This run uses the ASAP7 PDK with modified .lib files. The gates' delay, capacitance and power values were changed, so the results differ from those of the original ASAP7. The other PDK files (.lef, .gds, wire RC) are unchanged.

==> config.mk <==
export PLATFORM = asap7
export DESIGN_NAME = id_ex_reg
export DESIGN_NICKNAME = d
export VERILOG_FILES = /design/src/rtl/id_ex_reg.sv
export SDC_FILE = /design/constraint.sdc
export NUM_CORES = 1
export LEC_CHECK = 0
export BUFFER_PORTS_ARGS = -buffer_cell BUFx4_ASAP7_75t_R
export CAP_MARGIN = 25
export CORE_ASPECT_RATIO = 1.1
export CORE_MARGIN = 1
export CORE_UTILIZATION = 35
export CORNER = TC
export DETAILED_ROUTE_END_ITERATION = 12
export GPL_TIMING_DRIVEN = 0
export SYNTH_ARGS = -nofsm -noshare
export SYNTH_HDL_FRONTEND = slang
export SYNTH_SLANG_ARGS = --single-unit
export TC_NLDM_LIB_FILES = /design/modified/asap7sc7p5t_AO_RVT_TT_nldm_211120.lib /design/modified/asap7sc7p5t_INVBUF_RVT_TT_nldm_220122.lib /design/modified/asap7sc7p5t_OA_RVT_TT_nldm_211120.lib /design/modified/asap7sc7p5t_SIMPLE_RVT_TT_nldm_211120.lib /design/modified/asap7sc7p5t_SEQ_RVT_TT_nldm_220123.lib
==> constraint.sdc <==
# times in ps, capacitances in fF
create_clock -name clk -period 205 [get_ports clk]
set_clock_uncertainty 20 [all_clocks]
set_input_delay 10.25 -clock clk [delete_from_list [all_inputs] [get_ports clk]]
set_output_delay 10.25 -clock clk [all_outputs]
set_load 2 [all_outputs]
==> src/rtl/id_ex_reg.sv <==
// -----------------------------------------------------------------------------
// id_ex_reg -- decode/execute pipeline register of the 5-stage MIPS pipeline.
//
// Captures the decoder control bundle, register-file operands, register
// specifiers, sign-extended immediate and PC+4 on every rising clock edge,
// with hazard-unit hold (StallE) and bubble insertion (FlushE). ValidE marks
// a real instruction in the execute stage; a bubble (ValidE=0) always has
// RegWriteE, MemWriteE and BranchE at 0.
//
// Parameters:
//   DW  datapath width of operands, immediate and PC+4
//   AW  register-specifier width
//   CW  bubble-counter width (only meaningful with IDEX_BUBBLE_CNT_EN)
//
// Ports:
//   clk, rst_n           rising-edge clock, asynchronous active-low reset
//   StallE, FlushE       hazard-unit hold / bubble load (flush wins)
//   ValidD               decode stage holds a real instruction
//   *D control inputs    RegWrite, MemtoReg, MemWrite, Branch, ALUSrc,
//                        RegDst (1 bit each), ALUOp (2 bits)
//   RD1D, RD2D           register-file read data
//   RsD, RtD, RdD        register specifiers
//   SignImmD, PCPlus4D   sign-extended immediate, PC+4
//   *E outputs           registered copies of the above, plus ValidE
//   BubbleCnt            saturating count of flush edges
//
// Optional feature macro: IDEX_BUBBLE_CNT_EN
//   defined   -> BubbleCnt is a CW-bit saturating flush counter
//   undefined -> BubbleCnt is tied to 0 and no counter flops exist
// -----------------------------------------------------------------------------
module id_ex_reg #(
    parameter int DW = 32,
    parameter int AW = 5,
    parameter int CW = 16
) (
    input  logic          clk,
    input  logic          rst_n,
    input  logic          StallE,
    input  logic          FlushE,
    input  logic          ValidD,
    input  logic          RegWriteD,
    input  logic          MemtoRegD,
    input  logic          MemWriteD,
    input  logic          BranchD,
    input  logic          ALUSrcD,
    input  logic          RegDstD,
    input  logic [1:0]    ALUOpD,
    input  logic [DW-1:0] RD1D,
    input  logic [DW-1:0] RD2D,
    input  logic [AW-1:0] RsD,
    input  logic [AW-1:0] RtD,
    input  logic [AW-1:0] RdD,
    input  logic [DW-1:0] SignImmD,
    input  logic [DW-1:0] PCPlus4D,
    output logic          RegWriteE,
    output logic          MemtoRegE,
    output logic          MemWriteE,
    output logic          BranchE,
    output logic          ALUSrcE,
    output logic          RegDstE,
    output logic [1:0]    ALUOpE,
    output logic [DW-1:0] RD1E,
    output logic [DW-1:0] RD2E,
    output logic [DW-1:0] SignImmE,
    output logic [DW-1:0] PCPlus4E,
    output logic [AW-1:0] RsE,
    output logic [AW-1:0] RtE,
    output logic [AW-1:0] RdE,
    output logic          ValidE,
    output logic [CW-1:0] BubbleCnt
);

    typedef struct packed {
        logic          reg_write;
        logic          memto_reg;
        logic          mem_write;
        logic          branch;
        logic          alu_src;
        logic          reg_dst;
        logic [1:0]    alu_op;
        logic          valid;
        logic [DW-1:0] rd1;
        logic [DW-1:0] rd2;
        logic [DW-1:0] sign_imm;
        logic [DW-1:0] pc_plus4;
        logic [AW-1:0] rs;
        logic [AW-1:0] rt;
        logic [AW-1:0] rd;
    } stage_t;

    localparam int SW = $bits(stage_t);

    stage_t capture_s;
    stage_t next_s;
    stage_t stage_r;

    // Assemble the decode-side bundle; an invalid instruction carries no
    // control so that a non-instruction can never write, store or branch.
    always_comb begin
        capture_s          = stage_t'({SW{1'b0}});
        capture_s.valid    = ValidD;
        capture_s.rd1      = RD1D;
        capture_s.rd2      = RD2D;
        capture_s.sign_imm = SignImmD;
        capture_s.pc_plus4 = PCPlus4D;
        capture_s.rs       = RsD;
        capture_s.rt       = RtD;
        capture_s.rd       = RdD;
        if (ValidD) begin
            capture_s.reg_write = RegWriteD;
            capture_s.memto_reg = MemtoRegD;
            capture_s.mem_write = MemWriteD;
            capture_s.branch    = BranchD;
            capture_s.alu_src   = ALUSrcD;
            capture_s.reg_dst   = RegDstD;
            capture_s.alu_op    = ALUOpD;
        end else begin
            capture_s.reg_write = 1'b0;
            capture_s.memto_reg = 1'b0;
            capture_s.mem_write = 1'b0;
            capture_s.branch    = 1'b0;
            capture_s.alu_src   = 1'b0;
            capture_s.reg_dst   = 1'b0;
            capture_s.alu_op    = 2'b00;
        end
    end

    // Next-state select: flush beats stall, stall holds, otherwise capture.
    always_comb begin
        next_s = stage_r;
        case ({FlushE, StallE})
            2'b10, 2'b11: next_s = stage_t'({SW{1'b0}});
            2'b01:        next_s = stage_r;
            2'b00:        next_s = capture_s;
            default:      next_s = stage_t'({SW{1'b0}});
        endcase
    end

    // Pipeline register with asynchronous clear.
    always_ff @(posedge clk or negedge rst_n) begin
        if (!rst_n) begin
            stage_r <= stage_t'({SW{1'b0}});
        end else begin
            stage_r <= next_s;
        end
    end

    assign RegWriteE = stage_r.reg_write;
    assign MemtoRegE = stage_r.memto_reg;
    assign MemWriteE = stage_r.mem_write;
    assign BranchE   = stage_r.branch;
    assign ALUSrcE   = stage_r.alu_src;
    assign RegDstE   = stage_r.reg_dst;
    assign ALUOpE    = stage_r.alu_op;
    assign ValidE    = stage_r.valid;
    assign RD1E      = stage_r.rd1;
    assign RD2E      = stage_r.rd2;
    assign SignImmE  = stage_r.sign_imm;
    assign PCPlus4E  = stage_r.pc_plus4;
    assign RsE       = stage_r.rs;
    assign RtE       = stage_r.rt;
    assign RdE       = stage_r.rd;

`ifdef IDEX_BUBBLE_CNT_EN
    logic [CW-1:0] bubble_cnt_r;

    // Saturating count of flush edges; stall has no influence on it.
    always_ff @(posedge clk or negedge rst_n) begin
        if (!rst_n) begin
            bubble_cnt_r <= {CW{1'b0}};
        end else if (FlushE && (bubble_cnt_r != {CW{1'b1}})) begin
            bubble_cnt_r <= bubble_cnt_r + {{(CW-1){1'b0}}, 1'b1};
        end else begin
            bubble_cnt_r <= bubble_cnt_r;
        end
    end

    assign BubbleCnt = bubble_cnt_r;
`else
    assign BubbleCnt = {CW{1'b0}};
`endif

endmodule

==> asap7_excerpts/config.mk <==
# From asap7/config.mk (excerpt)
# A value set with ?= is a default, which the design's own settings replace.
export DONT_USE_CELLS          = *x1p*_ASAP7* *xp*_ASAP7*
export DONT_USE_CELLS          += SDF* ICG*
export PLACE_DENSITY ?= 0.60
export MIN_ROUTING_LAYER       ?= M2
export MIN_CLK_ROUTING_LAYER   ?= M4
export MAX_ROUTING_LAYER       ?= M7
==> asap7_excerpts/tech.lef <==
# From asap7/lef/asap7_tech_1x_201209.lef (excerpt)
LAYER M2
  TYPE ROUTING ;
  DIRECTION HORIZONTAL ;
  WIDTH 0.018 ;
  PITCH 0.045 0.036 ;
END M2
LAYER M3
  TYPE ROUTING ;
  DIRECTION VERTICAL ;
  PITCH 0.036 ;
  WIDTH 0.018 ;
END M3
LAYER M4
  TYPE ROUTING ;
  DIRECTION HORIZONTAL ;
  PITCH 0.048 ;
  WIDTH 0.024 ;
END M4
LAYER M5
  TYPE ROUTING ;
  DIRECTION VERTICAL ;
  PITCH 0.048 ;
  WIDTH 0.024 ;
END M5
LAYER M6
  TYPE ROUTING ;
  DIRECTION HORIZONTAL ;
  PITCH 0.064 ;
  WIDTH 0.032 ;
END M6
LAYER M7
  TYPE ROUTING ;
  DIRECTION VERTICAL ;
  PITCH 0.064 ;
  WIDTH 0.032 ;
  TYPE ROUTING ;
  DIRECTION VERTICAL ;
END M7
# From asap7/lef/asap7sc7p5t_28_R_1x_220121a.lef (excerpt)
SITE asap7sc7p5t
  CLASS CORE ;
  SIZE 0.054 BY 0.270 ;
END asap7sc7p5t
==> asap7_excerpts/setRC.tcl <==
# From asap7/setRC.tcl (excerpt)
# Resistance in kohm and capacitance in fF, per um of wire. Final timing uses extracted values instead.
set_layer_rc -layer M2 -resistance 4.62311E-02 -capacitance 1.84542E-01
set_layer_rc -layer M3 -resistance 3.63251E-02 -capacitance 1.53955E-01
set_layer_rc -layer M4 -resistance 2.03083E-02 -capacitance 1.89434E-01
set_layer_rc -layer M5 -resistance 1.93005E-02 -capacitance 1.71593E-01
set_layer_rc -layer M6 -resistance 1.18619E-02 -capacitance 1.76146E-01
set_layer_rc -layer M7 -resistance 1.25311E-02 -capacitance 1.47030E-01
set_wire_rc -signal -resistance 3.23151E-02 -capacitance 1.73323E-01
set_wire_rc -clock -resistance 5.13971E-02 -capacitance 1.44549E-01
==> asap7_excerpts/modified/cells.lib <==
/* modified .lib (not the original values) */
/* Excerpt of the modified library that the flow read. Cells: for some kinds of gate, the type with
   the most total area after synthesis of the first run. Some cells of the worst setup path after
   synthesis of the first run are included. Some of that path's arcs have their delay table, with
   only the index points near the path's slews and loads. Further tables are examples, with their
   first few index points only. All files have the units and conditions of the first. Everything
   else is left out. */
/* /design/modified/asap7sc7p5t_AO_RVT_TT_nldm_211120.lib (modified) */
library (asap7sc7p5t_AO_RVT_TT_nldm_211120) {
  delay_model : table_lookup;
  capacitive_load_unit (1,ff);
  leakage_power_unit : "1pW";
  time_unit : "1ps";
  voltage_unit : "1V";
  nom_voltage : 0.7;
  lu_table_template (delay_template_7x7_x1) {
    variable_1 : input_net_transition;
    variable_2 : total_output_net_capacitance;
  }
  cell (AO32x1_ASAP7_75t_R) {
    area : 0.11664;
    leakage_power () {
      value : 190.317;
    }
    pin (Y) {
      direction : output;
      function : "(A1 * A2 * A3) + (B1 * B2)";
      timing () {
        related_pin : "A1";
        timing_sense : positive_unate;
        timing_type : combinational;
        cell_rise (delay_template_7x7_x1) {
          index_1 ("5, 10, 20");
          index_2 ("0.72, 1.44");
          values ( \
            "20.7842, 24.2313", \
            "21.9989, 25.4964", \
            "24.8806, 28.3688" \
          );
        }
      }
    }
    pin (A1) {
      direction : input;
      capacitance : 0.432063;
    }
    pin (A2) {
      direction : input;
      capacitance : 0.35851;
    }
    pin (A3) {
      direction : input;
      capacitance : 0.400181;
    }
    pin (B1) {
      direction : input;
      capacitance : 0.381024;
    }
    pin (B2) {
      direction : input;
      capacitance : 0.344974;
    }
  }
}
/* /design/modified/asap7sc7p5t_INVBUF_RVT_TT_nldm_220122.lib (modified) */
library (asap7sc7p5t_INVBUF_RVT_TT_nldm_211120) {
  lu_table_template (delay_template_7x7_x1) {
    variable_1 : input_net_transition;
    variable_2 : total_output_net_capacitance;
  }
  cell (BUFx2_ASAP7_75t_R) {
    area : 0.0729;
    leakage_power () {
      value : 236.017;
    }
    pin (Y) {
      direction : output;
      function : "A";
    }
    pin (A) {
      direction : input;
      capacitance : 0.454137;
    }
  }
  cell (BUFx6f_ASAP7_75t_R) {
    area : 0.1458;
    pin (Y) {
      direction : output;
      function : "A";
      timing () {
        related_pin : "A";
        timing_sense : positive_unate;
        timing_type : combinational;
        cell_fall (delay_template_7x7_x1) {
          index_1 ("5, 10, 20");
          index_2 ("2.88, 5.76");
          values ( \
            "14.7459, 16.837", \
            "16.4478, 18.5407", \
            "19.7722, 21.8354" \
          );
        }
      }
    }
    pin (A) {
      direction : input;
      capacitance : 1.02244;
    }
  }
  cell (INVx2_ASAP7_75t_R) {
    area : 0.05832;
    leakage_power () {
      value : 192.358;
    }
    pin (Y) {
      direction : output;
      function : "!A";
    }
    pin (A) {
      direction : input;
      capacitance : 0.799183;
    }
  }
  cell (INVx5_ASAP7_75t_R) {
    area : 0.10206;
    pin (Y) {
      direction : output;
      function : "!A";
      timing () {
        related_pin : "A";
        timing_sense : negative_unate;
        timing_type : combinational;
        cell_rise (delay_template_7x7_x1) {
          index_1 ("5, 10, 20, 40");
          index_2 ("2.88, 5.76");
          values ( \
            "4.31466, 6.00247", \
            "5.58261, 7.31321", \
            "7.38116, 9.67886", \
            "9.84252, 13.0743" \
          );
        }
      }
    }
    pin (A) {
      direction : input;
      capacitance : 1.94802;
    }
  }
}
/* /design/modified/asap7sc7p5t_OA_RVT_TT_nldm_211120.lib (modified) */
library (asap7sc7p5t_OA_RVT_TT_nldm_211120) {
  lu_table_template (delay_template_7x7_x1) {
    variable_1 : input_net_transition;
    variable_2 : total_output_net_capacitance;
  }
  power_lut_template (power_template_7x7_x1) {
    variable_1 : input_transition_time;
    variable_2 : total_output_net_capacitance;
  }
  cell (OA21x2_ASAP7_75t_R) {
    area : 0.10206;
    leakage_power () {
      value : 332.527;
    }
    pin (Y) {
      direction : output;
      function : "(A1 * B) + (A2 * B)";
      timing () {
        related_pin : "A2";
        timing_sense : positive_unate;
        timing_type : combinational;
        cell_rise (delay_template_7x7_x1) {
          index_1 ("5, 10");
          index_2 ("1.44, 2.88, 5.76");
          values ( \
            "13.9323, 16.4297, 20.7565", \
            "14.9321, 17.4302, 21.755" \
          );
        }
      }
      internal_power () {
        related_pin : "B";
        when : "(!A1 * A2)";
        rise_power (power_template_7x7_x1) {
          index_1 ("5, 10, 20");
          index_2 ("1.44, 2.88, 5.76");
          values ( \
            "0.212824, 0.223108, 0.233543", \
            "0.208287, 0.218261, 0.228962", \
            "0.203159, 0.207777, 0.219399" \
          );
        }
      }
    }
    pin (A1) {
      direction : input;
      capacitance : 0.538043;
    }
    pin (A2) {
      direction : input;
      capacitance : 0.567344;
    }
    pin (B) {
      direction : input;
      capacitance : 0.555474;
    }
  }
}
/* /design/modified/asap7sc7p5t_SIMPLE_RVT_TT_nldm_211120.lib (modified) */
library (asap7sc7p5t_SIMPLE_RVT_TT_nldm_211120) {
  lu_table_template (delay_template_7x7_x1) {
    variable_1 : input_net_transition;
    variable_2 : total_output_net_capacitance;
  }
  power_lut_template (power_template_7x7_x1) {
    variable_1 : input_transition_time;
    variable_2 : total_output_net_capacitance;
  }
  cell (AND2x2_ASAP7_75t_R) {
    area : 0.08748;
    leakage_power () {
      value : 145.292;
    }
    pin (Y) {
      direction : output;
      function : "(A * B)";
      timing () {
        related_pin : "B";
        timing_sense : positive_unate;
        timing_type : combinational;
        cell_rise (delay_template_7x7_x1) {
          index_1 ("10, 20");
          index_2 ("1.44, 2.88, 5.76");
          values ( \
            "19.5691, 22.9221, 28.7536", \
            "22.4038, 25.7321, 31.5809" \
          );
        }
      }
      internal_power () {
        related_pin : "B";
        rise_power (power_template_7x7_x1) {
          index_1 ("5, 10");
          index_2 ("1.44, 2.88, 5.76");
          values ( \
            "0.269649, 0.281857, 0.294357", \
            "0.264441, 0.276515, 0.289301" \
          );
        }
      }
    }
    pin (A) {
      direction : input;
      capacitance : 0.343161;
    }
    pin (B) {
      direction : input;
      capacitance : 0.373689;
    }
  }
  cell (TIEHIx1_ASAP7_75t_R) {
    area : 0.04374;
    leakage_power () {
      value : 1.0785;
    }
    pin (H) {
      direction : output;
      function : "1";
    }
  }
}
/* /design/modified/asap7sc7p5t_SEQ_RVT_TT_nldm_220123.lib (modified) */
library (asap7sc7p5t_SEQ_RVT_TT_nldm_220123) {
  lu_table_template (delay_template_7x7) {
    variable_1 : input_net_transition;
    variable_2 : total_output_net_capacitance;
  }
  power_lut_template (passive_power_template_7x1) {
    variable_1 : input_transition_time;
  }
  cell (DFFASRHQNx1_ASAP7_75t_R) {
    area : 0.37908;
    leakage_power () {
      value : 510.742;
    }
    pin (QN) {
      direction : output;
      function : "IQN";
      timing () {
        related_pin : "CLK";
        timing_sense : non_unate;
        timing_type : rising_edge;
        cell_rise (delay_template_7x7) {
          index_1 ("5, 10, 20");
          index_2 ("0.72, 1.44, 2.88");
          values ( \
            "46.6703, 51.3901, 59.1515", \
            "48.2397, 52.958, 60.7247", \
            "51.2932, 56.0272, 63.7854" \
          );
        }
      }
    }
    pin (CLK) {
      direction : input;
      capacitance : 0.333287;
      internal_power () {
        when : "(!D * !RESETN * !SETN * !QN)";
        rise_power (passive_power_template_7x1) {
          index_1 ("5, 10");
          values ( \
            "0.349788, 0.345981" \
          );
        }
      }
    }
    pin (D) {
      direction : input;
      capacitance : 0.404409;
    }
    pin (RESETN) {
      direction : input;
      capacitance : 0.532649;
    }
    pin (SETN) {
      direction : input;
      capacitance : 0.777204;
    }
    ff (IQN,IQNN) {
      clear : "!SETN";
      clocked_on : "CLK";
      next_state : "!D";
      preset : "!RESETN";
    }
  }
}
The following results are with the modified .lib, not the original.
; The excerpt's cells in the synthesized netlist of the first run
[synth_cell_usage]
columns = lib_cell, n, total_area_um2
row1 = DFFASRHQNx1, 152, 57.620
row2 = AND2x2, 297, 25.982
row3 = OA21x2, 144, 14.697
row4 = BUFx2, 67, 4.884
row5 = INVx2, 80, 4.666
row6 = AO32x1, 8, 0.933
row7 = BUFx6f, 3, 0.437
row8 = INVx5, 1, 0.102
row9 = TIEHIx1, 1, 0.044
row10 = other types (3), 77, 3.499
row11 = total, 830, 112.864

; Worst setup path after synthesis of the first run, arc by arc
; OpenSTA, ideal clock, no wires.
[synth_path_start]
kind = input-to-reg
port_arrival_ps = 10.2
[synth_arcs]
columns = lib_cell, arc, edge_in_out, in_slew_ps, fanout, load_fF, cell_delay_ps, out_arrival_ps
row1 = BUFx6f, A to Y, fall to fall, 0.0, 9, 5.66, 15.1, 25.3
row2 = INVx5, A to Y, fall to rise, 10.4, 8, 4.25, 6.5, 31.8
row3 = BUFx6f, A to Y, rise to rise, 7.5, 10, 4.38, 15.6, 47.4
row4 = BUFx2, A to Y, rise to rise, 10.0, 10, 3.73, 22.4, 69.8
row5 = AND2x2, B to Y, rise to rise, 18.9, 1, 0.57, 20.1, 89.9
row6 = OA21x2, A2 to Y, rise to rise, 7.7, 1, 0.40, 12.7, 102.5
[synth_capture]
arrival_time_ps = 102.5
required_time_ps = 168.4
setup_slack_ps = 65.8

The following results are with the modified .lib, not the original.
==> impl_metrics.ini, run 1 <==
[outcome]
status = finished clean

[routing]
dr_wl_m4_um = 385
viasPerCell = 5.275
wl_per_cell_um = 1.598
drt_wl_total_mm = 3.291
drtIter0Drc = 136
wl_m3_mm = 1.556
num_vias = 10870
drtAntennaViolNets = 0
dr.pass1.iters = 4
drc_errors = 0
drt-m2-wl_mm = 1.207

[synth]
ys_seq_area_share_pct = 51.05
ys_seq_elements = 152
syn_area_um2 = 112.9
syn_inst = 830
synthTopCellsByArea = DFFASRHQNx1 51%, AND2x2 23%, OA21x2 13%
yosysTopAreaCellShare_pct = 51.05
ys_types = 12
synth.avg_cell_area_um2 = 0.1360
ys_warn_count = 1
yosysTopAreaCell = DFFASRHQNx1

[timing]
fin_crit_sh_pct = 94.07
slew_headroom_pct = 69.49
finalSetupTns_ps = 0
fmax_mhz = 5186
tightestPinTransition_ps = 97.63
maxSlewViolCount = 0
finalHoldViolations = 0
rsz0062_at_grt = no
period_needed_ps = 192.8
setup_viol = 0

[worst_setup_path]
required_ps = 270
worstSetupPathType = input port to async pin
end_kind = async pin
startpoint_type = input port
cp.arrival_ps = 257
crit_fanout = 69

[flow_run]
drv_cap = 0

[clock_tree]
ctsResizeCount = 0
cts_max_path_buffers = 2
path_clk_slew_ps = 14
htreeDepth = 4
cts_buffers = 17
clk_latency_ps = 72
cts_tree = done
cts.sinks = 152
cts-root-buf = BUFx4

[pwr]
peakVddDrop_uv = 4193
p_per_area_nw_per_um2 = 12230
p_leak_uw = 0.3073

[floorplanning]
dieArea_um2 = 398.3
die_x_um = 19.12
rows = 69
ios = 324
die_height_um = 20.83
start_util_pct = 35.50
core_um2 = 317.9

[layout]
nNetsFinal = 2065
post-route-util_pct = 64.20
syn2layout_area_growth_pct = 80.84
drive_gt1_share_pct = 79.08
antenna_cells = 0
fin_area_um2 = 204.1

[place]
placed_area_um2 = 155.4
hpwl_mm = 2.206
io_buffers = 306
routabilityCongestion = 0.5483

[global_routing]
grt_pass1_wl_mm = 4.742
grtUsageTotal_pct = 9.429
grt_overflow_total = 0
grt_max_degree = 153
grt_pass1_vias = 9287

[worst_hold_path]
hp-class = input port to register
[worst paths after layout]
kind	endpoint	slack, ps	cells past startpoint	from
min reg2reg	SignImmE[11]	52	3	SignImmE[11]
max in group clk	PCPlus4E[4]	17	2	PCPlus4E[4]
max	ALUSrcE	12	9	rst_n
max reg2reg	RegDstE	46	5	RegDstE
min	RD1E[8]	5	6	RD1D[8]
min in group asynchronous	RD1E[6]	17	7	rst_n
[cell usage after synthesis]
cell         count
AND2x2         297
DFFASRHQNx1    152
OA21x2         144
INVx2           80
INVx1           73
BUFx2           67
AO32x1           8
BUFx3            3
BUFx6f           3
INVx5            1
TIEHIx1          1
TIELOx1          1
[routing by layer]
| metal | track usage [%] | share of wire (%) | up-vias |
|---|---|---|---|
| M6 | 0 | 0 | 0 |
| M4 | 5.390 | 12 | 160 |
| M1 | - | - | 4430 |
| M5 | 3.342 | 4.3 | 0 |
| M2 | 20.24 | 37 | 5648 |
| M3 | 17.68 | 47 | 629 |
| M7 | 0 | 0 | - |
[critical path: stages]
cell,delay (ps)
BUFx2,12
BUFx2,14
BUFx2,15
BUFx2,15
BUFx4,20
BUFx2,15
BUFx2,40
BUFx16f,35
BUFx16f,33
[cell usage in the layout (no fill, tap or decap)]
cell         count
BUFx8            4
AND2x2         297
BUFx24           1
INVx4            3
INVx1           74
INVx5            1
BUFx6f           4
BUFx2          653
BUFx4          307
TIELOx1         16
AO32x1           8
INVx2           80
TIEHIx1        152
DFFASRHQNx1    152
OA21x2         144
BUFx3            3
BUFx10          16
BUFx16f          2
INVx3            4
INVx6            1
[sequential cells by signal (all words and copies together), names as in the netlist, 2 cells and up]
register and cells:
PCPlus4E 32, RD1E 32, RD2E 32, SignImmE 32, RdE 5, RsE 5, RtE 5, ALUOpE 2
[power breakdown]
part / switching [µW] / leakage, µW / internal [µW]
Combinational: 219 / 0.253 / 541
Sequential: 13.2 / 0.0412 / 816
Clock: 283 / 0.0134 / 625
[kinds of logic (layout without fill, tap and decap cells)]
group | after synthesis | in the layout | share of synthesized area (%)
other cells | 2 | 168 | 0.07751
simple gates | 297 | 297 | 23.02
flops | 152 | 152 | 51.05
buf+inv | 227 | 1153 | 12.00
compound gates | 152 | 152 | 13.85
[stage by stage]
step	std cells	power, µW	hold WS [ps]	setup slack (ps)
2_1_floorplan	996	1145	-29.01	65.85
3_3_place_gp	1440	1377	33.19	22.60
3_5_place_dp	1440	1378	33.31	24.25
4_1_cts	1768	2395	-45.42	14.96
5_1_grt	2060	2568	-0.05830	8.802
6_report	2060	2497	4.795	12.16
[cell type report]
| class | instances | area [µm²] |
|---|---|---|
| fillers | 1693 | 113.8 |
| plain buffers | 73 | 5.584 |
| well taps | 138 | 4.024 |
| multi-input cells | 449 | 41.61 |
| flip-flops and latches | 152 | 57.62 |
| tie cells | 168 | 7.348 |
| repair buffers | 894 | 74.59 |
| inverters | 154 | 7.961 |
| clock inverters | 9 | 0.7144 |
| clock buffers | 23 | 4.651 |
[what timing repair did]
action	in CTS	in global routing
hold buffers	296	290
setup buffers	0	0
endpoints found under the hold margin	304	221
No activity file was read; power rests on OpenSTA's default activity.
==> run 2, diff against run 1 <==
GPL_TIMING_DRIVEN = default   (was 0)
PLACE_DENSITY = 0.69   (was default)
The following results are with the modified .lib, not the original.
==> run 2 against run 1 <==
  * Power increased by 2.6%
  * Clock-buffer cell count unchanged
  * Die area stayed put
  * Critical path type is now register to primary output
  * Worst setup slack gained 2.5 ps
  * Cell area shrank 1.5%
  * Core utilization down 0.95 points
  * Critical path depth down 7
  * Cell count shrank 2.5%
  * Via count rose by 2.1%
==> impl_metrics.ini, run 2 (synthesized netlist as in run 1, its figures left out) <==
[outcome]
status = finished clean

[pwr]
p_sw_share_pct = 20.32
p_switching_uw = 520.8
p_per_area_nw_per_um2 = 12740
p_leak_uw = 0.3013
clockPowerShare_pct = 38.3
power.internal_uw = 2041
peakVddDrop_uv = 6290
p_seq_share_pct = 32.4
combPwrFrac_pct = 29.3

[clock_tree]
cts_tree = done
cts_buffers = 17
htreeDepth = 4
path_clk_slew_ps = 14
cts_max_path_buffers = 2
cts.sinks = 152
cts-root-buf = BUFx4
clk_latency_ps = 73

[place]
pre_cts_ws_ps = 30.14
hpwl_mm = 2.086
io_buffers = 307
routabilityCongestion = 0.5774
placed_area_um2 = 152.5

[floorplanning]
start_util_pct = 35.50
core_um2 = 317.9
die_height_um = 20.83
dieArea_um2 = 398.3
die_x_um = 19.12
ios = 324
rows = 69

[global_routing]
grtUsageTotal_pct = 9.356
grt_max_degree = 64
grt_overflow_total = 0
grt_pass1_wl_mm = 4.736
grt_pass1_vias = 9230

[layout]
nNetsFinal = 2014
syn2layout_area_growth_pct = 78.17
post-route-util_pct = 63.25
fillers = 1439
mostFrequentLayoutCell = BUFx2
mostFrequentLayoutCells = 587 x BUFx2, 308 x BUFx4, 297 x AND2x2, 152 x DFFASRHQNx1, 152 x TIEHIx1
drive_gt1_share_pct = 78.46
antenna_cells = 0
fin_area_um2 = 201.1

[flow_run]
drv_cap = 0

[timing]
fmax_mhz = 5253
fin_ws_ps = 14.64
period_needed_ps = 190.4
finalHoldViolations = 0
finalSetupTns_ps = 0
slew_headroom_pct = 58.55
fin_crit_sh_pct = 92.86
holdWs_ps = 1.741
tightestPinTransition_ps = 132.6
setup_viol = 0
rsz0062_at_grt = no
maxSlewViolCount = 0

[worst_setup_path]
end_kind = primary output
startpoint_type = register
required_ps = 175
crit_fanout = 2
cp.arrival_ps = 160
reg2regPathDepth = 4
worstSetupPathType = register to primary output
r2r_slack_ps = 60

[routing]
viasPerCell = 5.523
wl_per_cell_um = 1.702
drtIter0Drc = 195
dr.pass1.iters = 4
drc_errors = 0
drt_wl_total_mm = 3.419
drtAntennaViolNets = 0
num_vias = 11100

[worst_hold_path]
hp-class = input port to async pin
-- run 2: changes by cell type in the layout (fill, tap and decap cells not counted), sizes merged --
cell | previous run | this run
BUF | 990 | 939
-- run 2: final cells by class --
type	count	area (µm²)	area share, %
Timing Repair Buffer	916	76.75	38.17
Multi-Input combinational cell	449	41.61	20.69
Sequential cell	152	57.62	28.65
Clock inverter	9	0.6124	0.3045
Clock buffer	23	5.147	2.559
Inverter	154	7.975	3.966
Tie cell	168	7.348	3.654
Tap cell	138	4.024	2.001
-- run 2: path summary, 6_finish.rpt --
kind | end | start
worst max-delay path | PCPlus4E[17] | PCPlus4E[17]
worst min-delay path | RD1E[15] | rst_n
worst max register to register | PCPlus4E[4] | PCPlus4E[4]
worst min register to register | BranchE | BranchE
max in group asynchronous | SignImmE[6] | rst_n
min in group clk | RsE[4] | FlushE
-- run 2: power groups by stage --
stage	Combinational, µW	Clock [µW]	Sequential, µW
floorplan	302	0	843
global placement	522	0	844
detailed placement	523	0	844
CTS	630	992	830
global route	780	1020	831
finish	750	982	830
-- run 2: through the flow --
step | total power (µW) | std cells
2_1_floorplan | 1145 | 996
3_3_place_gp | 1366 | 1390
3_5_place_dp | 1367 | 1390
4_1_cts | 2452 | 1709
5_1_grt | 2629 | 2009
6_report | 2563 | 2009
-- run 2: critical path, stage by stage (launching register included) --
cell,delay [ps]
DFFASRHQNx1,51
INVx1,11
BUFx4,24
-- run 2: per-layer routing --
metal / global-route usage, % / up-vias / routed length [µm]
M5: 3.198 / 2 / 153
M7: 0.1414 / - / 5
M1: - / 4328 / -
M4: 4.277 / 184 / 416
M2: 20.57 / 5770 / 1165
M6: 0 / 2 / 0
M3: 17.97 / 809 / 1676
-- run 2: timing repair --
item	CTS	global route
gates resized for setup	0	0
setup buffers	0	0
hold buffers	287	300
hold endpoints to repair	304	103
